This run uses the ASAP7 PDK with modified .lib files. The gates' delay, capacitance and power values were changed, so the results differ from those of the original ASAP7. The other PDK files (.lef, .gds, wire RC) are unchanged.

<file path="src/rtl/hazard_fwd_unit.sv">
`default_nettype none
// ============================================================================
//  Module   : hazard_fwd_unit
//  Purpose  : EX-stage operand forwarding (MEM over WB) and load-use stall
//             control with a saturating stall-cycle statistics counter.
//  Revision : 1.0 - initial release
// ============================================================================
module hazard_fwd_unit #(
    parameter int CPU_WIDTH         = 32,
    parameter int REG_ADDR_WIDTH    = 5,
    parameter int NUM_SRC           = 2,
    parameter int LOAD_STALL_CYCLES = 1,
    parameter int CNT_WIDTH         = 16
) (
    input  logic                              clk,
    input  logic                              rst_n,
    input  logic [NUM_SRC*REG_ADDR_WIDTH-1:0] id_rs_addr,
    input  logic [NUM_SRC-1:0]                id_rs_used,
    input  logic [NUM_SRC*REG_ADDR_WIDTH-1:0] ex_rs_addr,
    input  logic [NUM_SRC*CPU_WIDTH-1:0]      ex_rs_data,
    input  logic [REG_ADDR_WIDTH-1:0]         ex_rd_addr,
    input  logic                              ex_rd_wen,
    input  logic                              ex_is_load,
    input  logic [REG_ADDR_WIDTH-1:0]         m_rd_addr,
    input  logic                              m_rd_wen,
    input  logic [CPU_WIDTH-1:0]              m_rd_data,
    input  logic [REG_ADDR_WIDTH-1:0]         wb_rd_addr,
    input  logic                              wb_rd_wen,
    input  logic [CPU_WIDTH-1:0]              wb_rd_data,
    input  logic                              stat_clr,
    output logic [NUM_SRC*2-1:0]              fwd_sel,
    output logic [NUM_SRC*CPU_WIDTH-1:0]      fwd_data,
    output logic                              stall_if_id,
    output logic                              bubble_ex,
    output logic [CNT_WIDTH-1:0]              stall_count
);

    localparam int                   RAW      = REG_ADDR_WIDTH;
    localparam logic [1:0]           SEL_RF   = 2'b00;
    localparam logic [1:0]           SEL_MEM  = 2'b10;
    localparam logic [1:0]           SEL_WB   = 2'b01;
    localparam logic [1:0]           CNT_LOAD = 2'(LOAD_STALL_CYCLES - 1);
    localparam logic [CNT_WIDTH-1:0] CNT_MAX  = '1;

    typedef enum logic [0:0] {
        IDLE  = 1'b0,
        STALL = 1'b1
    } state_t;

    state_t                 state_q, state_d;
    logic [1:0]             cnt_q, cnt_d;
    logic [CNT_WIDTH-1:0]   stall_count_q, stall_count_d;
    logic                   w_load_use;
    logic                   w_stall;

    // Forwarding select and operand mux per source; MEM is the younger result so it wins over WB.
    always_comb begin
        fwd_sel  = '0;
        fwd_data = '0;
        for (int i = 0; i < NUM_SRC; i++) begin
            if (m_rd_wen && (m_rd_addr != '0) && (m_rd_addr == ex_rs_addr[i*RAW +: RAW])) begin
                fwd_sel[i*2 +: 2] = SEL_MEM;
            end else if (wb_rd_wen && (wb_rd_addr != '0) && (wb_rd_addr == ex_rs_addr[i*RAW +: RAW])) begin
                fwd_sel[i*2 +: 2] = SEL_WB;
            end else begin
                fwd_sel[i*2 +: 2] = SEL_RF;
            end
            case (fwd_sel[i*2 +: 2])
                SEL_MEM: fwd_data[i*CPU_WIDTH +: CPU_WIDTH] = m_rd_data;
                SEL_WB:  fwd_data[i*CPU_WIDTH +: CPU_WIDTH] = wb_rd_data;
                default: fwd_data[i*CPU_WIDTH +: CPU_WIDTH] = ex_rs_data[i*CPU_WIDTH +: CPU_WIDTH];
            endcase
        end
    end

    // Load-use detection: a load in EX whose destination is read by the instruction in ID.
    always_comb begin
        w_load_use = 1'b0;
        if (ex_is_load && ex_rd_wen && (ex_rd_addr != '0)) begin
            for (int i = 0; i < NUM_SRC; i++) begin
                if (id_rs_used[i] && (id_rs_addr[i*RAW +: RAW] == ex_rd_addr)) begin
                    w_load_use = 1'b1;
                end
            end
        end
    end

    // Stall FSM next-state: Mealy stall on the hazard cycle, then count out the remaining cycles.
    always_comb begin
        state_d = state_q;
        cnt_d   = cnt_q;
        w_stall = 1'b0;
        case (state_q)
            IDLE: begin
                if (w_load_use) begin
                    w_stall = 1'b1;
                    if (LOAD_STALL_CYCLES > 1) begin
                        state_d = STALL;
                        cnt_d   = CNT_LOAD;
                    end
                end
            end
            STALL: begin
                w_stall = 1'b1;
                cnt_d   = cnt_q - 2'd1;
                // <= 1 also recovers from an unreachable zero count instead of wrapping
                if (cnt_q <= 2'd1) begin
                    state_d = IDLE;
                    cnt_d   = 2'd0;
                end
            end
            default: begin
                state_d = IDLE;
                cnt_d   = 2'd0;
            end
        endcase
    end

    // Stall outputs are forced low while reset is held, even if a hazard is visible.
    assign stall_if_id = rst_n & w_stall;
    assign bubble_ex   = rst_n & w_stall;

    // Statistics counter next value: clear wins over increment, increment saturates.
    always_comb begin
        stall_count_d = stall_count_q;
        if (stat_clr) begin
            stall_count_d = '0;
        end else if (stall_if_id && (stall_count_q != CNT_MAX)) begin
            stall_count_d = stall_count_q + 1'b1;
        end
    end

    // State, down-counter and statistics registers with asynchronous reset.
    always_ff @(posedge clk or negedge rst_n) begin
        if (!rst_n) begin
            state_q       <= IDLE;
            cnt_q         <= 2'd0;
            stall_count_q <= '0;
        end else begin
            state_q       <= state_d;
            cnt_q         <= cnt_d;
            stall_count_q <= stall_count_d;
        end
    end

    assign stall_count = stall_count_q;

endmodule
`default_nettype wire

</file>
<file path="config.mk">
export PLATFORM = asap7
export DESIGN_NAME = hazard_fwd_unit
export DESIGN_NICKNAME = d
export VERILOG_FILES = /design/src/rtl/hazard_fwd_unit.sv
export SDC_FILE = /design/constraint.sdc
export NUM_CORES = 1
export LEC_CHECK = 0
export BC_NLDM_LIB_FILES = /design/modified/asap7sc7p5t_AO_RVT_FF_nldm_211120.lib /design/modified/asap7sc7p5t_INVBUF_RVT_FF_nldm_220122.lib /design/modified/asap7sc7p5t_OA_RVT_FF_nldm_211120.lib /design/modified/asap7sc7p5t_SIMPLE_RVT_FF_nldm_211120.lib /design/modified/asap7sc7p5t_SEQ_RVT_FF_nldm_220123.lib
export BUFFER_PORTS_ARGS = -buffer_cell BUFx2_ASAP7_75t_R
export CORE_ASPECT_RATIO = 1.2
export CORE_MARGIN = 1.2
export CORE_UTILIZATION = 40
export CORNER = BC
export CTS_CLUSTER_DIAMETER = 5
export CTS_CLUSTER_SIZE = 12
export DETAILED_ROUTE_END_ITERATION = 16
export PLACE_DENSITY = 0.75
export SYNTH_ARGS = -nofsm -noshare
export SYNTH_HDL_FRONTEND = slang
export SYNTH_SLANG_ARGS = --single-unit
</file>
<file path="constraint.sdc">
# times in ps, capacitances in fF
create_clock -name clk -period 340 [get_ports clk]
set_input_delay 34 -clock clk [delete_from_list [all_inputs] [get_ports clk]]
set_output_delay 34 -clock clk [all_outputs]
set_load 3 [all_outputs]
</file>
<file path="asap7_excerpts/config.mk">
# Some lines of asap7/config.mk
# The design's config.mk overrides what is set with ?=.
export DONT_USE_CELLS          = *x1p*_ASAP7* *xp*_ASAP7*
export DONT_USE_CELLS          += SDF* ICG*
export IO_PLACER_H             ?= M4
export IO_PLACER_V             ?= M5
export PLACE_DENSITY ?= 0.60
export MIN_ROUTING_LAYER       ?= M2
export MIN_CLK_ROUTING_LAYER   ?= M4
export MAX_ROUTING_LAYER       ?= M7
</file>
<file path="asap7_excerpts/tech.lef">
# Some lines of asap7/lef/asap7_tech_1x_201209.lef
LAYER M1
  TYPE ROUTING ;
  DIRECTION VERTICAL ;
  PITCH 0.036 ;
  WIDTH 0.018 ;
END M1
LAYER M2
  TYPE ROUTING ;
  DIRECTION HORIZONTAL ;
  WIDTH 0.018 ;
  PITCH 0.045 0.036 ;
END M2
LAYER M3
  TYPE ROUTING ;
  DIRECTION VERTICAL ;
  PITCH 0.036 ;
  WIDTH 0.018 ;
END M3
LAYER M4
  TYPE ROUTING ;
  DIRECTION HORIZONTAL ;
  PITCH 0.048 ;
  WIDTH 0.024 ;
END M4
LAYER M5
  TYPE ROUTING ;
  DIRECTION VERTICAL ;
  PITCH 0.048 ;
  WIDTH 0.024 ;
END M5
LAYER M6
  TYPE ROUTING ;
  DIRECTION HORIZONTAL ;
  PITCH 0.064 ;
  WIDTH 0.032 ;
END M6
LAYER M7
  TYPE ROUTING ;
  DIRECTION VERTICAL ;
  PITCH 0.064 ;
  WIDTH 0.032 ;
  TYPE ROUTING ;
  DIRECTION VERTICAL ;
END M7
# Some lines of asap7/lef/asap7sc7p5t_28_R_1x_220121a.lef
SITE asap7sc7p5t
  CLASS CORE ;
  SIZE 0.054 BY 0.270 ;
END asap7sc7p5t
</file>
<file path="asap7_excerpts/setRC.tcl">
# Some lines of asap7/setRC.tcl
# kohm/um and fF/um, for estimates until the routed wires are extracted.
set_layer_rc -layer M2 -resistance 4.62311E-02 -capacitance 1.84542E-01
set_layer_rc -layer M3 -resistance 3.63251E-02 -capacitance 1.53955E-01
set_layer_rc -layer M4 -resistance 2.03083E-02 -capacitance 1.89434E-01
set_layer_rc -layer M5 -resistance 1.93005E-02 -capacitance 1.71593E-01
set_layer_rc -layer M6 -resistance 1.18619E-02 -capacitance 1.76146E-01
set_layer_rc -layer M7 -resistance 1.25311E-02 -capacitance 1.47030E-01
set_wire_rc -signal -resistance 3.23151E-02 -capacitance 1.73323E-01
set_wire_rc -clock -resistance 5.13971E-02 -capacitance 1.44549E-01
</file>
<file path="asap7_excerpts/modified/cells.lib">
/* Modified .lib (not the original ASAP7 values) */
/* Excerpt of the modified library that the flow read. Cells: for some kinds of gate, the type with
   the most total area after synthesis of the first run. It also covers part of the worst setup path
   after synthesis of the first run. Some of that path's arcs have their delay table, with only the
   index points near the path's slews and loads. Where several tables fit an arc's edges, the
   slowest sets its delay; tables that set no delay on this path are left out. The other tables are
   samples, cut to their first index points. All files have the units and conditions of the first.
   Everything else is left out. */
/* /design/modified/asap7sc7p5t_AO_RVT_FF_nldm_211120.lib (modified) */
library (asap7sc7p5t_AO_RVT_FF_nldm_211120) {
  delay_model : table_lookup;
  capacitive_load_unit (1,ff);
  leakage_power_unit : "1pW";
  time_unit : "1ps";
  voltage_unit : "1V";
  nom_voltage : 0.77;
  lu_table_template (delay_template_7x7_x1) {
    variable_1 : input_net_transition;
    variable_2 : total_output_net_capacitance;
  }
  power_lut_template (power_template_7x7_x1) {
    variable_1 : input_transition_time;
    variable_2 : total_output_net_capacitance;
  }
  cell (AO21x1_ASAP7_75t_R) {
    area : 0.08748;
    leakage_power () {
      value : 89.3965;
    }
    pin (Y) {
      direction : output;
      function : "(A1 * A2) + (B)";
      timing () {
        related_pin : "A2";
        timing_sense : positive_unate;
        timing_type : combinational;
        cell_fall (delay_template_7x7_x1) {
          index_1 ("5, 10, 20, 40");
          index_2 ("0.72, 1.44, 2.88");
          values ( \
            "12.0332, 13.9651, 17.3241", \
            "13.2564, 15.1808, 18.5292", \
            "15.5669, 17.5183, 20.8952", \
            "18.8416, 20.849, 24.26" \
          );
        }
      }
      internal_power () {
        related_pin : "B";
        when : "(!A1 * !A2)";
        rise_power (power_template_7x7_x1) {
          index_1 ("5, 10, 20");
          index_2 ("0.72, 1.44, 2.88");
          values ( \
            "0.146984, 0.153899, 0.159896", \
            "0.139927, 0.145617, 0.151824", \
            "0.135794, 0.140952, 0.147507" \
          );
        }
      }
    }
    pin (A1) {
      direction : input;
      capacitance : 0.595208;
    }
    pin (A2) {
      direction : input;
      capacitance : 0.608806;
    }
    pin (B) {
      direction : input;
      capacitance : 0.609084;
    }
  }
}
/* /design/modified/asap7sc7p5t_INVBUF_RVT_FF_nldm_220122.lib (modified) */
library (asap7sc7p5t_INVBUF_RVT_FF_nldm_211120) {
  lu_table_template (delay_template_7x7_x1) {
    variable_1 : input_net_transition;
    variable_2 : total_output_net_capacitance;
  }
  cell (BUFx2_ASAP7_75t_R) {
    area : 0.0729;
    leakage_power () {
      value : 85.239;
    }
    pin (Y) {
      direction : output;
      function : "A";
    }
    pin (A) {
      direction : input;
      capacitance : 0.559731;
    }
  }
  cell (BUFx3_ASAP7_75t_R) {
    area : 0.08748;
    pin (Y) {
      direction : output;
      function : "A";
      timing () {
        related_pin : "A";
        timing_sense : positive_unate;
        timing_type : combinational;
        cell_fall (delay_template_7x7_x1) {
          index_1 ("5, 10, 20");
          index_2 ("2.88, 5.76, 11.52");
          values ( \
            "18.7486, 22.4429, 28.9677", \
            "20.9451, 24.6301, 31.1576", \
            "25.1346, 28.8266, 35.3714" \
          );
        }
      }
    }
    pin (A) {
      direction : input;
      capacitance : 0.672708;
    }
  }
  cell (INVx1_ASAP7_75t_R) {
    area : 0.04374;
    leakage_power () {
      value : 24.4622;
    }
    pin (Y) {
      direction : output;
      function : "!A";
      timing () {
        related_pin : "A";
        timing_sense : negative_unate;
        timing_type : combinational;
        cell_rise (delay_template_7x7_x1) {
          index_1 ("5, 10, 20");
          index_2 ("0.72, 1.44, 2.88");
          values ( \
            "5.50842, 7.60293, 11.7043", \
            "7.07598, 9.38648, 13.4694", \
            "9.29438, 12.3634, 17.1995" \
          );
        }
      }
    }
    pin (A) {
      direction : input;
      capacitance : 0.499113;
    }
  }
}
/* /design/modified/asap7sc7p5t_OA_RVT_FF_nldm_211120.lib (modified) */
library (asap7sc7p5t_OA_RVT_FF_nldm_211120) {
  lu_table_template (delay_template_7x7_x1) {
    variable_1 : input_net_transition;
    variable_2 : total_output_net_capacitance;
  }
  cell (OA211x2_ASAP7_75t_R) {
    area : 0.11664;
    pin (Y) {
      direction : output;
      function : "(A1 * B * C) + (A2 * B * C)";
      timing () {
        related_pin : "B";
        timing_sense : positive_unate;
        timing_type : combinational;
        when : "(A1 * A2 * C)";
        cell_fall (delay_template_7x7_x1) {
          index_1 ("5, 10, 20");
          index_2 ("1.44, 2.88");
          values ( \
            "28.128, 31.2948", \
            "29.8699, 33.0331", \
            "33.3104, 36.4781" \
          );
        }
      }
    }
    pin (A1) {
      direction : input;
      capacitance : 0.519519;
    }
    pin (A2) {
      direction : input;
      capacitance : 0.547602;
    }
    pin (B) {
      direction : input;
      capacitance : 0.419536;
    }
    pin (C) {
      direction : input;
      capacitance : 0.429371;
    }
  }
  cell (OAI21x1_ASAP7_75t_R) {
    area : 0.11664;
    leakage_power () {
      value : 61.355;
    }
    pin (Y) {
      direction : output;
      function : "(!A1 * !A2) + (!B)";
    }
    pin (A1) {
      direction : input;
      capacitance : 1.18964;
    }
    pin (A2) {
      direction : input;
      capacitance : 1.03576;
    }
    pin (B) {
      direction : input;
      capacitance : 1.32373;
    }
  }
}
/* /design/modified/asap7sc7p5t_SIMPLE_RVT_FF_nldm_211120.lib (modified) */
library (asap7sc7p5t_SIMPLE_RVT_FF_nldm_250407) {
  lu_table_template (delay_template_7x7) {
    variable_1 : input_net_transition;
    variable_2 : total_output_net_capacitance;
  }
  power_lut_template (power_template_7x7) {
    variable_1 : input_transition_time;
    variable_2 : total_output_net_capacitance;
  }
  cell (AND3x1_ASAP7_75t_R) {
    area : 0.08748;
    cell_leakage_power : 56.7444;
    leakage_power () {
      value : 56.7444;
    }
    pin (Y) {
      direction : output;
      function : "(A * B * C)";
      internal_power () {
        related_pin : "C";
        rise_power (power_template_7x7) {
          index_1 ("5, 10, 20");
          index_2 ("0.72, 1.44, 2.88");
          values ( \
            "0.525081, 0.539341, 0.556548", \
            "0.509598, 0.523704, 0.540965", \
            "0.495233, 0.504461, 0.519837" \
          );
        }
      }
    }
    pin (A) {
      direction : input;
      capacitance : 0.56839;
    }
    pin (B) {
      direction : input;
      capacitance : 0.532829;
    }
    pin (C) {
      direction : input;
      capacitance : 0.561513;
    }
  }
  cell (AND5x1_ASAP7_75t_R) {
    area : 0.11664;
    pin (Y) {
      direction : output;
      function : "(A * B * C * D * E)";
      timing () {
        related_pin : "E";
        timing_sense : positive_unate;
        timing_type : combinational;
        cell_fall (delay_template_7x7) {
          index_1 ("10, 20, 40");
          index_2 ("5.76, 11.52, 23.04");
          values ( \
            "34.3581, 49.4749, 79.3844", \
            "38.169, 53.2708, 83.2065", \
            "44.7121, 59.8247, 89.7561" \
          );
        }
      }
    }
    pin (A) {
      direction : input;
      capacitance : 0.492229;
    }
    pin (B) {
      direction : input;
      capacitance : 0.453304;
    }
    pin (C) {
      direction : input;
      capacitance : 0.452075;
    }
    pin (D) {
      direction : input;
      capacitance : 0.451794;
    }
    pin (E) {
      direction : input;
      capacitance : 0.487552;
    }
  }
  cell (NAND2x1_ASAP7_75t_R) {
    area : 0.08748;
    cell_leakage_power : 63.5298;
    leakage_power () {
      value : 63.5298;
    }
    pin (Y) {
      direction : output;
      function : "(!A) + (!B)";
      timing () {
        related_pin : "A";
        timing_sense : negative_unate;
        timing_type : combinational;
        cell_rise (delay_template_7x7) {
          index_1 ("5, 10");
          index_2 ("0.72, 1.44, 2.88");
          values ( \
            "6.1264, 7.70819, 10.7829", \
            "7.42124, 9.01248, 12.1082" \
          );
        }
      }
    }
    pin (A) {
      direction : input;
      capacitance : 1.12214;
    }
    pin (B) {
      direction : input;
      capacitance : 1.12377;
    }
  }
  cell (NOR2x1_ASAP7_75t_R) {
    area : 0.08748;
    cell_leakage_power : 39.9094;
    leakage_power () {
      value : 39.9094;
    }
    pin (Y) {
      direction : output;
      function : "(!A * !B)";
      timing () {
        related_pin : "A";
        timing_sense : negative_unate;
        timing_type : combinational;
        cell_rise (delay_template_7x7) {
          index_1 ("5, 10, 20");
          index_2 ("0.72, 1.44, 2.88");
          values ( \
            "6.45256, 8.24906, 11.7628", \
            "7.61158, 9.46542, 12.9967", \
            "9.10477, 11.3151, 15.2389" \
          );
        }
      }
    }
    pin (A) {
      direction : input;
      capacitance : 0.871552;
    }
    pin (B) {
      direction : input;
      capacitance : 0.883352;
    }
  }
  cell (OR3x1_ASAP7_75t_R) {
    area : 0.08748;
    cell_leakage_power : 65.526;
    leakage_power () {
      value : 65.526;
    }
    pin (Y) {
      direction : output;
      function : "(A) + (B) + (C)";
      timing () {
        related_pin : "B";
        timing_sense : positive_unate;
        timing_type : combinational;
        cell_fall (delay_template_7x7) {
          index_1 ("10, 20, 40");
          index_2 ("0.72, 1.44");
          values ( \
            "26.56, 29.9107", \
            "29.442, 32.79", \
            "34.0436, 37.5018" \
          );
        }
      }
    }
    pin (A) {
      direction : input;
      capacitance : 0.503345;
    }
    pin (B) {
      direction : input;
      capacitance : 0.472154;
    }
    pin (C) {
      direction : input;
      capacitance : 0.497626;
    }
  }
  cell (TIEHIx1_ASAP7_75t_R) {
    area : 0.04374;
    cell_leakage_power : 1.20214;
    leakage_power () {
      value : 1.20214;
    }
    pin (H) {
      direction : output;
      function : "1";
    }
  }
  cell (XNOR2x2_ASAP7_75t_R) {
    area : 0.16038;
    cell_leakage_power : 146.647;
    leakage_power () {
      value : 146.647;
    }
    pin (Y) {
      direction : output;
      function : "(A * B) + (!A * !B)";
      timing () {
        related_pin : "A";
        timing_sense : non_unate;
        timing_type : combinational;
        cell_rise (delay_template_7x7) {
          index_1 ("5, 10");
          index_2 ("1.44, 2.88, 5.76");
          values ( \
            "19.6985, 21.8526, 25.7198", \
            "20.7962, 22.9553, 26.8187" \
          );
        }
      }
    }
    pin (A) {
      direction : input;
      capacitance : 1.10388;
    }
    pin (B) {
      direction : input;
      capacitance : 1.03463;
    }
  }
}
/* /design/modified/asap7sc7p5t_SEQ_RVT_FF_nldm_220123.lib (modified) */
library (asap7sc7p5t_SEQ_RVT_FF_nldm_220123) {
  lu_table_template (delay_template_7x7) {
    variable_1 : input_net_transition;
    variable_2 : total_output_net_capacitance;
  }
  power_lut_template (passive_power_template_7x1) {
    variable_1 : input_transition_time;
  }
  cell (DFFASRHQNx1_ASAP7_75t_R) {
    area : 0.37908;
    leakage_power () {
      value : 137.283;
    }
    pin (QN) {
      direction : output;
      function : "IQN";
      timing () {
        related_pin : "CLK";
        timing_sense : non_unate;
        timing_type : rising_edge;
        cell_fall (delay_template_7x7) {
          index_1 ("5, 10");
          index_2 ("0.72, 1.44, 2.88");
          values ( \
            "33.9658, 37.6099, 43.4836", \
            "35.3908, 39.0394, 44.9139" \
          );
        }
      }
    }
    pin (CLK) {
      direction : input;
      capacitance : 0.447805;
      internal_power () {
        when : "(!D * !RESETN * !SETN * !QN)";
        rise_power (passive_power_template_7x1) {
          index_1 ("5, 10, 20");
          values ( \
            "0.42816, 0.421965, 0.415964" \
          );
        }
      }
    }
    pin (D) {
      direction : input;
      capacitance : 0.554852;
    }
    pin (RESETN) {
      direction : input;
      capacitance : 0.714589;
    }
    pin (SETN) {
      direction : input;
      capacitance : 1.03637;
    }
    ff (IQN,IQNN) {
      clear : "!SETN";
      clocked_on : "CLK";
      next_state : "!D";
      preset : "!RESETN";
    }
  }
}
</file>
(results with the modified .lib)
### Cells and area after synthesis of the first run, for the excerpt's cell types

Cells by type:

| cell type | number | area of all instances (µm²) |
|---|---|---|
| AO21x1 | 140 | 12.247 |
| AND3x1 | 138 | 12.072 |
| DFFASRHQNx1 | 19 | 7.203 |
| XNOR2x2 | 23 | 3.689 |
| BUFx2 | 44 | 3.208 |
| INVx1 | 28 | 1.225 |
| OR3x1 | 13 | 1.137 |
| NAND2x1 | 11 | 0.962 |
| AND5x1 | 7 | 0.816 |
| NOR2x1 | 8 | 0.700 |
| OAI21x1 | 4 | 0.467 |
| OA211x2 | 2 | 0.233 |
| BUFx3 | 1 | 0.087 |
| TIEHIx1 | 1 | 0.044 |
| types not in the excerpt (16) | 40 | 4.986 |
| all cells | 479 | 49.076 |

### Worst setup path after synthesis of the first run, arc by arc

OpenSTA, ideal clock, no wires.

| launch | value |
|---|---|
| kind | flip-flop to flip-flop |
| clock arrival at the launching flip-flop | 0.0 ps |

Arc by arc:

| cell type | timing arc | edges | input transition (ps) | fanout | load capacitance (fF) | cell delay (ps) |
|---|---|---|---|---|---|---|
| DFFASRHQNx1 | CLK -> QN | rise -> fall | 0.0 | 2 | 1.40 | 36.0 |
| OR5x1 | E -> Y | fall -> fall | 17.5 | 6 | 3.24 | 56.1 |
| OR4x2 | D -> Y | fall -> fall | 31.8 | 7 | 4.10 | 53.6 |
| OR3x1 | B -> Y | fall -> fall | 25.1 | 1 | 0.67 | 30.4 |
| BUFx3 | A -> Y | fall -> fall | 11.3 | 9 | 4.79 | 24.0 |
| AND5x1 | E -> Y | fall -> fall | 15.3 | 2 | 1.73 | 25.8 |
| AO21x1 | A2 -> Y | fall -> fall | 13.2 | 1 | 0.41 | 13.2 |
| OA211x2 | B -> Y | fall -> fall | 5.2 | 1 | 0.55 | 26.2 |

| at the end point | value |
|---|---|
| arrival time | 265.2 ps |
| data required time | 334.3 ps |
| setup slack | 69.1 ps |

(results with the modified .lib)
==> results of run 1 <==
## per-stage QoR
stage / hold slack (ps) / instances / setup WS (ps)
after global placement: 33.3 / 806 / 47.4
after detailed placement: 33.8 / 806 / 44.8
final: 12.9 / 812 / 28.5
after floorplan: 18.3 / 497 / 69.1
after global routing: 13.8 / 812 / 29.3
after CTS: 14.1 / 812 / 43.5
## synth_stat cells, drive strengths merged, types with 2 or more instances
| cell type | count | area share [%] |
|---|---|---|
| OAI21 | 4 | 0.95 |
| XNOR2 | 23 | 7.5 |
| DFFASRHQN | 19 | 15 |
| AO31 | 2 | 0.95 |
| NAND2 | 11 | 2.0 |
| OA21 | 4 | 0.83 |
| AND5 | 7 | 1.7 |
| NOR2 | 8 | 1.4 |
| OR5 | 3 | 0.71 |
| BUF | 46 | 7.0 |
| AOI21 | 6 | 1.4 |
| XOR2 | 5 | 1.6 |
| OR4 | 10 | 2.1 |
| OA211 | 2 | 0.48 |
| AO21 | 140 | 25 |
| OR3 | 14 | 2.6 |
| AND2 | 2 | 0.36 |
| INV | 29 | 2.6 |
| AND3 | 138 | 25 |
## cells by family after synthesis
group                  Yosys count
XOR/XNOR                        28
buffers and inverters           75
AND/OR/NAND/NOR                196
other                            1
flip-flops                      19
AO/OA/AOI/OAI                  160
## repair_timing
action,4_1_cts,5_1_grt
hold endpoints to repair,23,0
hold buffers,2,0
gates resized for setup,0,0
## critical path: cells and delay by family
family	cells	cell delay, ps
buffers and inverters	3	89
AND/OR/NAND/NOR	2	70
AO/OA/AOI/OAI	2	43
## worst max-delay path by stage
stage              startpoint         endpoint  slack [ps]  depth (start not counted)
3_3_place_gp    ex_rd_addr[4]  stall_count[13]          47                          9
4_1_cts               state_q        bubble_ex          43                          6
2_1_floorplan  stall_count[4]   stall_count[4]          69                          7
5_1_grt          m_rd_addr[1]     fwd_data[12]          29                          7
3_5_place_dp    ex_rd_addr[1]  stall_count[13]          45                          9
6_report         m_rd_addr[1]     fwd_data[15]          28                          7
## sequential cells by signal (all words and copies together), names as in the netlist
name and flops:
stall_count 16, cnt_q 2, state_q 1
## power breakdown
group,leakage [nW],switching [W],total [W],internal (W)
logic,36.8,0.0000892,0.000221,0.000132
registers,1.36,0.0000000623,0.0000577,0.0000576
clock network,0.447,0.0000255,0.0000774,0.0000519
total,38.6,0.000115,0.000356,0.000241
## area by class of cell
class                           count  area (µm²)  area share [%]
Tap cell                           88        2.57            3.69
Sequential cell                    19        7.20            10.4
Timing Repair Buffer              269        19.9            28.7
Clock buffer                        4       0.539           0.777
Inverter                           29        1.28            1.85
Multi-Input combinational cell    384        37.1            53.4
Tie cell                           19       0.831            1.20
## per-layer routing
metal	up-vias	GRT usage (%)
M3	542	22.9
M5	0	6.56
M1	2204	-
M6	0	0
M4	165	7.50
M2	2925	21.5
M7	-	0
==> reports/summary.md, run 1 <==
- finished clean — status
- 0% — adder and majority gate portion of the synthesized area
- 41.5% — layout overhead on the synthesized area
- 3210 MHz — maximum clock rate
- 0 — final number of hold-violating endpoints
- 38.6 nW — LEAKAGE
- 46 ps — critical path's largest stage delay
- 14.7% — fraction of the yosys area taken by sequential cells
- BUFx2_ASAP7_75t_R — Crit path top cell by count
- 100% — Post-synth ARST share
- false — unrepaired setup endpoints after global routing
- 306 µm — WL M4
- 36.2% — basic-gate share of the synthesized area counting and, or, nand and nor cells
- 736 — Filler Cells Inserted
- M5 — top routing layer in use
- 53 ps — clock insertion delay at the later pin of the skew report
- in -> out — kind of critical path
- 49.1 µm² — summed instance area of the synthesized netlist
- 119 µm² — total core area
- BUFx4_ASAP7_75t_R — CTS root buffer
- 511 µm — sum of routed wire segments on M2
- output pin — nature of the critical path endpoint
- 1 — total number of yosys warnings
- 44.9% — relative slew slack
- 0 — total DRC errors in the routed layout
- built — clock tree from TritonCTS
- 69.5 µm² — final cell area excluding filler cells
- 2820 µm — global-route wire length before repair
- 5130 nW/µm² — Pwr Density
- 6 — reg2reg path depth
- 3.07 mV — worst voltage drop across the vdd grid
- 1 — number of H-tree levels
- simple AND/OR/NAND/NOR gates — combinational family with the most area after synthesis
- 60 — Max Fanout on Critical Path
- 182 µm² — die area
- 19 — post-synthesis register bit count
- 44 — FP Rows
- 5,836 — total via count in the routed design
- 109 — count of routing violations after the opening detailed-route iteration
- 3 — number of buffers inserted during clock tree synthesis
- 278 ps — Crit path arrival time
- 9.15% — XOR/XNOR share of the synthesized area
- BUFx3_ASAP7_75t_R — cell at the slowest stage of the critical path
- 0 — final antenna diode count
- 2.14 ps — skew final
- 0 — Final ANT Viol Nets
- 897 — final net count
- BUFx2 > OR4x1 > OA21x2 > BUFx3 > AND3x1 > AO21x1 > BUFx2 — ordered cell list for the critical path
- 0 — number of pins exceeding their max-slew limit in the final report
- 30.2% — fraction of the mapped netlist area in compound gates
- 5,672 — number of global-route vias before repair
- 0 — number of setup violations in the final report
- 257 — Port Buf Inserts
- 49 ps — worst reg-to-reg setup slack
- 91.6% — final worst-path cycle share
- in -> async — class of the tightest hold or removal check
- 0.000356 W — PnR Total Power
- 2 — buffers from clock root to sink, at most
- 1510 µm — placed wire-length estimate after detailed placement
- 19 — clock sink total
- 14.5 µm — die height
- DFFASRHQNx1_ASAP7_75t_R — top_reg_cell synth
- BUFx2_ASAP7_75t_R — leading cell type in the layout, fill and taps excluded
- 7.19 — Avg Vias per Cell
- 312 ps — post-route minimum period
- 30 — number of unique standard cell types used by synthesis
- 0 — Setup Buffers After CTS
- 43.9% — share of layout cells above drive strength 1
- 306 ps — required time of the critical path
- 479 — count of mapped cells out of synthesis
- 41.1% — initial standard-cell utilization of the core
- 4 — total iterations of the first detailed-routing run
- 12.5 µm — overall die width
- 0.102 µm² — average footprint of a synthesized cell
- 258 — IO Count
- 2.30 µm — Wirelength per Cell
- stall_count[4] — worst flop-to-flop path startpoint
- BUFx2_ASAP7_75t_R (259), AO21x1_ASAP7_75t_R (140), AND3x1_ASAP7_75t_R (138) — most used cells in the layout excluding fill and tap cells
- 1870 µm — wirelength, routed
- 58.2% — Post-Route Utilization
- stall_count[4] — Reg2Reg Capture Point
- 0 ps — setup tns final
- 61 — pin count of the biggest net entering global routing
- 68.8 µm² — total placed instance area
- 11.9% — gr usage total
- 0.573 — RePlAce Congestion
- 853 µm — M3 layer wire length in the routed design
- 21 ps — Worst-path clk slew
- 176 ps — slew at the pin with the worst max-slew slack
- 0 — Max Cap Viol
- 0 — sum of overflow across all layers after global routing
- primary input — nature of the critical path startpoint
(Power assumes the default switching activity.)
==> run 2: changes to the inputs <==
==> constraint.sdc (replaced) <==
# times in ps, capacitances in fF
create_clock -name clk -period 340 [get_ports clk]
set_input_delay 85 -clock clk [delete_from_list [all_inputs] [get_ports clk]]
set_output_delay 85 -clock clk [all_outputs]
set_load 3 [all_outputs]
(results with the modified .lib)
==> reports/summary.md, run 2 (synthesized netlist as in run 1, its figures left out) <==
- 5140 nW/µm² — Pwr Density, was 5130 nW/µm²
- 3100 µm — global-route wire length before repair, was 2820 µm
- 127 — count of routing violations after the opening detailed-route iteration, was 109
- 16 — number of flip-flops in the largest register, unchanged
- 66.2% — share of total power in combinational logic, was 62.1%
- 2800 MHz — maximum clock rate, was 3210 MHz
- in -> out — kind of critical path, unchanged
- 182 µm² — die area, unchanged
- stall_count[4] — Reg2Reg Capture Point, unchanged
- reg -> reg — class of the tightest hold or removal check, was in -> async
- 81.5% — relative slew slack, was 44.9%
- finished, violations left — status, was finished clean
- 2.48 µm — Wirelength per Cell, was 2.30 µm
- 0.000274 W — internal power consumption, was 0.000241 W
- 1640 µm — placed wire-length estimate after detailed placement, was 1510 µm
- 5,997 — number of global-route vias before repair, was 5,672
- 830 — instance count after placement with tap cells included, was 806
- 1 — number of H-tree levels, unchanged
- 31.2% — switching share of power, was 32.2%
- 0.612 — RePlAce Congestion, was 0.573
- output pin — nature of the critical path endpoint, unchanged
- 58.0% — layout overhead on the synthesized area, was 41.5%
- negative setup slack — violated checks
- 45 ps — worst reg-to-reg setup slack, was 49 ps
- 14.5% — sequential group share of total power, was 16.2%
- 0 — final antenna diode count, unchanged
- -18.6 ps — Placement Setup Slack, was 44.8 ps
- 6,217 — total via count in the routed design, was 5,836
- 6 — reg2reg path depth, unchanged
- primary input — nature of the critical path startpoint, unchanged
- 47.6% — share of layout cells above drive strength 1, was 43.9%
- 258 — IO Count, unchanged
- 0 — sum of overflow across all layers after global routing, unchanged
- 257 — Port Buf Inserts, unchanged
- 22 ps — Worst-path clk slew, was 21 ps
- 2.61 ps — skew final, was 2.14 ps
- 64 — number of setup violations in the final report, was 0
- 3.03 mV — worst voltage drop across the vdd grid, was 3.07 mV
- 933 — final net count, was 897
- 105% — final worst-path cycle share, was 91.6%
- built — clock tree from TritonCTS, unchanged
- 0 — Max Cap Viol, unchanged
- 119 µm² — total core area, unchanged
- 19 — clock sink total, unchanged
- 255 ps — required time of the critical path, was 306 ps
- 0 — count of hold-fix buffers inserted at cts, was 2
- BUFx2_ASAP7_75t_R — leading cell type in the layout, fill and taps excluded, unchanged
- 272 ps — Crit path arrival time, was 278 ps
- stall_count[4] — worst flop-to-flop path startpoint, unchanged
- fwd_data[19] — endpoint of the worst setup timing path, was fwd_data[15]
- 0 — number of pins exceeding their max-slew limit in the final report, unchanged
- -16.6 ps — PnR worst setup slack, was 28.5 ps
- 2 — buffers from clock root to sink, at most, unchanged
- 0 — final number of hold-violating endpoints, unchanged
- 12.5 µm — overall die width, unchanged
- 13.3% — gr usage total, was 11.9%
- 41.1% — initial standard-cell utilization of the core, unchanged
- 848 — filler-free cell count of the finished design, was 812
- 48.2 nW — LEAKAGE, was 38.6 nW
- 4 — total iterations of the first detailed-routing run, unchanged
- 0 — total DRC errors in the routed layout, unchanged
- 0.000124 W — NetSw, was 0.000115 W
- 2110 µm — wirelength, routed, was 1870 µm
- 14.5 µm — die height, unchanged
- 19.4% — Clk pwr share, was 21.7%
- 11 — Max Fanout on Critical Path, was 60
- 53 ps — clock insertion delay at the later pin of the skew report, about the same
- 59.3 ps — slew at the pin with the worst max-slew slack, was 176 ps
- BUFx4_ASAP7_75t_R — CTS root buffer, unchanged
- 0 — Final ANT Viol Nets, unchanged
- 7.33 — Avg Vias per Cell, was 7.19
- 22 — pin count of the biggest net entering global routing, was 61
- 657 — Filler Cells Inserted, was 736
- 357 ps — post-route minimum period, was 312 ps
- 3 — number of buffers inserted during clock tree synthesis, unchanged
- wb_rd_addr[4] — Critical path origin, was m_rd_addr[1]
- 0 — Setup Buffers After CTS, unchanged
- BUFx2_ASAP7_75t_R (205), AO21x1_ASAP7_75t_R (140), AND3x1_ASAP7_75t_R (138) — most used cells in the layout excluding fill and tap cells, was BUFx2_ASAP7_75t_R (259), AO21x1_ASAP7_75t_R (140), AND3x1_ASAP7_75t_R (138)
- true — unrepaired setup endpoints after global routing, was false
- 44 — FP Rows, unchanged
run 2: cell type report:
| cell class | instances | area [µm²] | area share [%] |
|---|---|---|---|
| sequential | 19 | 7.20 | 9.29 |
| tie | 19 | 0.831 | 1.07 |
| multi-input combinational | 386 | 38.2 | 49.3 |
| clock buffer | 4 | 0.539 | 0.696 |
| timing repair buffer | 303 | 26.9 | 34.7 |
| inverter | 29 | 1.30 | 1.67 |
| tap | 88 | 2.57 | 3.31 |
run 2: critical path, stage by stage:
cell                 delay [ps]
BUFx12f_ASAP7_75t_R          14
OR4x1_ASAP7_75t_R            40
OA21x2_ASAP7_75t_R           31
NAND2x1_ASAP7_75t_R          20
BUFx6f_ASAP7_75t_R           26
AO21x1_ASAP7_75t_R           15
AO21x1_ASAP7_75t_R           13
BUFx2_ASAP7_75t_R            23
run 2: how the worst min path moves through the flow:
stage	startpoint	depth (start not counted)	to	slack (ps)
5_1_grt	cnt_q[1]	1	cnt_q[1]	35
3_3_place_gp	cnt_q[1]	1	cnt_q[1]	33
6_report	cnt_q[1]	1	cnt_q[1]	34
4_1_cts	cnt_q[1]	1	cnt_q[1]	34
3_5_place_dp	cnt_q[1]	1	cnt_q[1]	34
2_1_floorplan	cnt_q[1]	1	cnt_q[1]	32
run 2: power by group through the flow:
stage | clock [W] | sequential (W) | combinational [W]
6_report | 0.0000771 | 0.0000577 | 0.000264
5_1_grt | 0.0000801 | 0.0000576 | 0.000270
4_1_cts | 0.0000777 | 0.0000577 | 0.000256
3_5_place_dp | 0 | 0.0000597 | 0.000231
3_3_place_gp | 0 | 0.0000597 | 0.000230
2_1_floorplan | 0 | 0.0000597 | 0.000122
run 2: through the flow:
step	total power, W	TNS (ps)	utilization, %	cell area (µm²)	hold slack (ps)
4_1_cts	0.000392	-593	64.3	76.8	34.2
5_1_grt	0.000408	-1041	65.0	77.5	35.1
6_report	0.000398	-769	65.0	77.5	34.2
2_1_floorplan	0.000182	0	-	49.9	32.1
3_5_place_dp	0.000290	-1004	60.1	71.7	33.9
3_3_place_gp	0.000289	-855	60.1	71.7	33.1
run 2: per-layer routing:
metal	wire [µm]	part of all wire, %	track usage (%)
M4	377	18	8.12
M7	0	0	0
M6	0	0	0
M3	993	47	26.7
M5	190	9.0	6.60
M2	545	26	23.7
run 2: repair_timing:
item,4_1_cts,5_1_grt
endpoints found under the setup margin,67,66
resized for setup,104,24
gates cloned,14,0
pin swaps,16,16
==> run 3: changes to the inputs <==
CORE_UTILIZATION = 45   (was 40)
PLACE_DENSITY = 0.83   (was 0.75)
(results with the modified .lib)
==> reports/summary.md, run 3 (synthesized netlist as in run 1, its figures left out) <==
- finished, violations left — status, unchanged
- negative setup slack — violated checks, unchanged
- -18.5 ps — Placement Setup Slack, was -18.6 ps
- 3 — number of buffers inserted during clock tree synthesis, unchanged
- 2 — buffers from clock root to sink, at most, unchanged
- 0 — Final ANT Viol Nets, unchanged
- -15.1 ps — PnR worst setup slack, was -16.6 ps
- -664 ps — setup tns final, was -769 ps
- 74.9 µm² — final cell area excluding filler cells, was 77.5 µm²
- 71.4 µm² — total placed instance area, was 71.7 µm²
- in -> out — kind of critical path, unchanged
- 5,841 — number of global-route vias before repair, was 5,997
- 2.42 µm — Wirelength per Cell, was 2.48 µm
- 1 — number of H-tree levels, unchanged
- 0 — total DRC errors in the routed layout, unchanged
- 2820 MHz — maximum clock rate, was 2800 MHz
- true — unrepaired setup endpoints after global routing, unchanged
- 35 ps — critical path's largest stage delay, was 40 ps
- 255 ps — required time of the critical path, about the same
- BUFx12f > OR4x1 > OA21x2 > BUFx6f > AND3x1 > AO21x1 > AO21x1 > BUFx3 — ordered cell list for the critical path, was BUFx12f > OR4x1 > OA21x2 > NAND2x1 > BUFx6f > AO21x1 > AO21x1 > BUFx2
- 2000 µm — wirelength, routed, was 2110 µm
- 13.6% — gr usage total, was 13.3%
- 104% — final worst-path cycle share, was 105%
- 60.1 ps — slew at the pin with the worst max-slew slack, was 59.3 ps
- 81.2% — relative slew slack, was 81.5%
- 0 — count of hold-fix buffers inserted at cts, unchanged
- 2.04 ps — skew final, was 2.61 ps
- 0 — number of pins exceeding their max-slew limit in the final report, unchanged
- 7.20 µm² — register area, unchanged
- 6,131 — total via count in the routed design, was 6,217
- 24.2% — M2 Resource Use GR, was 23.7%
- 13.8 µm — die height, was 14.5 µm
- 46.3% — share of layout cells above drive strength 1, was 47.6%
- buffers and inverters — kind of cell with the highest combined delay on the critical path, unchanged
- 355 ps — post-route minimum period, was 357 ps
- 4 — total iterations of the first detailed-routing run, unchanged
- 19 — clock sink total, unchanged
- 924 µm — M3 layer wire length in the routed design, was 993 µm
- BUFx4_ASAP7_75t_R — CTS root buffer, unchanged
- AO21x1_ASAP7_75t_R — Crit path top cell by count, unchanged
- M3 — layer carrying the most global-route usage, unchanged
- 24 — pin count of the biggest net entering global routing, was 22
- 23 — Max Fanout on Critical Path, was 11
- 52 ps — clock insertion delay at the later pin of the skew report, was 53 ps
- 0.628 — RePlAce Congestion, was 0.612
- 577 — Filler Cells Inserted, was 657
- 41 — FP Rows, was 44
- BUFx2_ASAP7_75t_R — leading cell type in the layout, fill and taps excluded, unchanged
- primary input — nature of the critical path startpoint, unchanged
- 45.9 nW — LEAKAGE, was 48.2 nW
- 34.0 ps — hold_ws, was 34.2 ps
- 270 ps — Crit path arrival time, was 272 ps
- 46.9% — initial standard-cell utilization of the core, was 41.1%
- 0 — final number of hold-violating endpoints, unchanged
- 1620 µm — placed wire-length estimate after detailed placement, was 1640 µm
- 0 — sum of overflow across all layers after global routing, unchanged
- 71.6% — Post-Route Utilization, was 65.0%
- 920 — final net count, was 933
- 3 — Bufs and invs on worst path, unchanged
- 4850 nW/µm² — Pwr Density, was 5140 nW/µm²
- 0 — final antenna diode count, unchanged
- 11.9 µm — overall die width, was 12.5 µm
- OR4x1_ASAP7_75t_R — cell at the slowest stage of the critical path, unchanged
- 2.58 mV — worst voltage drop across the vdd grid, was 3.03 mV
- 52.6% — layout overhead on the synthesized area, was 58.0%
- 401 µm — WL M4, was 377 µm
- 16 — number of flip-flops in the largest register, unchanged
- 0 — Setup Buffers After CTS, unchanged
- 26.1% — grt M3 use, was 26.7%
- output pin — nature of the critical path endpoint, unchanged
- 37.9 µm² — total area of multi-input combinational cells, was 38.2 µm²
- 7.40 — Avg Vias per Cell, was 7.33
- built — clock tree from TritonCTS, unchanged
- 151 — count of routing violations after the opening detailed-route iteration, was 127
- BUFx2_ASAP7_75t_R (190), AO21x1_ASAP7_75t_R (140), AND3x1_ASAP7_75t_R (138) — most used cells in the layout excluding fill and tap cells, was BUFx2_ASAP7_75t_R (205), AO21x1_ASAP7_75t_R (140), AND3x1_ASAP7_75t_R (138)
- 471 µm — sum of routed wire segments on M2, was 545 µm
- 2910 µm — global-route wire length before repair, was 3100 µm
- 165 µm² — die area, was 182 µm²
- 20 ps — Worst-path clk slew, was 22 ps
- 257 — Port Buf Inserts, unchanged
- 8.97% — M4 usage in global routing, was 8.12%
- 66 — number of setup violations in the final report, was 64
- 105 µm² — total core area, was 119 µm²
- 0 — Max Cap Viol, unchanged
- 258 — IO Count, unchanged
- reg -> reg — class of the tightest hold or removal check, unchanged
## run 3: cell types whose count changed in the layout (fill, tap and decap cells not counted)
| cell | change |
|---|---|
| BUFx2_ASAP7_75t_R | -15 |
| NAND2x2_ASAP7_75t_R | -2 |
| NAND2x1_ASAP7_75t_R | +2 |
| INVx1_ASAP7_75t_R | +1 |
| BUFx12_ASAP7_75t_R | -1 |
| BUFx3_ASAP7_75t_R | +24 |
| BUFx12f_ASAP7_75t_R | -2 |
| BUFx4f_ASAP7_75t_R | -6 |
| OA21x2_ASAP7_75t_R | -2 |
| BUFx6f_ASAP7_75t_R | -12 |
## run 3: through the flow
stage          total power [W]  std cells
2_1_floorplan         0.000182        497
3_3_place_gp          0.000287        821
3_5_place_dp          0.000289        821
4_1_cts               0.000355        825
5_1_grt               0.000371        829
6_report              0.000363        829
## run 3: cell type report
type / count / share of cell area [%]
well taps: 82 / 3.19
inverters: 29 / 1.73
multi-input cells: 384 / 50.6
repair buffers: 292 / 33.3
flip-flops and latches: 19 / 9.62
clock inverters: 1 / 0.0584
tie cells: 19 / 1.11
clock buffers: 3 / 0.409
## run 3: worst reg2reg max path, stage delays in order (launching register included)
cell	delay [ps]
DFFASRHQNx1_ASAP7_75t_R	43
OR5x1_ASAP7_75t_R	61
OR4x2_ASAP7_75t_R	59
OR3x1_ASAP7_75t_R	53
AND5x1_ASAP7_75t_R	37
AO21x1_ASAP7_75t_R	14
OA211x2_ASAP7_75t_R	27
## run 3: path summary, 6_finish.rpt
path	startpoint	to	slack, ps	cells past startpoint
worst min-delay path	cnt_q[1]	cnt_q[1]	34	1
worst max-delay path	wb_rd_addr[4]	fwd_data[13]	-15	8
worst max register to register	stall_count[4]	stall_count[4]	44	6
min in group asynchronous	rst_n	cnt_q[0]	60	2
worst min register to register	cnt_q[1]	cnt_q[1]	34	1
max in group asynchronous	rst_n	stall_count[10]	265	2
## run 3: power breakdown
group	internal, W	leakage (nW)	switching [W]
registers	0.0000576	1.36	0.0000000604
clock network	0.0000276	0.236	0.0000244
logic	0.000157	44.3	0.0000958
total	0.000243	45.9	0.000120
## run 3: routing by layer
metal | vias up | part of all wire, %
M6 | 0 | 0
M1 | 2250 | -
M5 | 0 | 10
M4 | 191 | 20
M3 | 674 | 46
M2 | 3016 | 24
M7 | - | 0
## run 3: timing repair
| item | in CTS | in global routing |
|---|---|---|
| pin swaps | 18 | 11 |
| gates resized for setup | 76 | 20 |
| gates cloned | 0 | 4 |
| setup endpoints to repair | 68 | 68 |
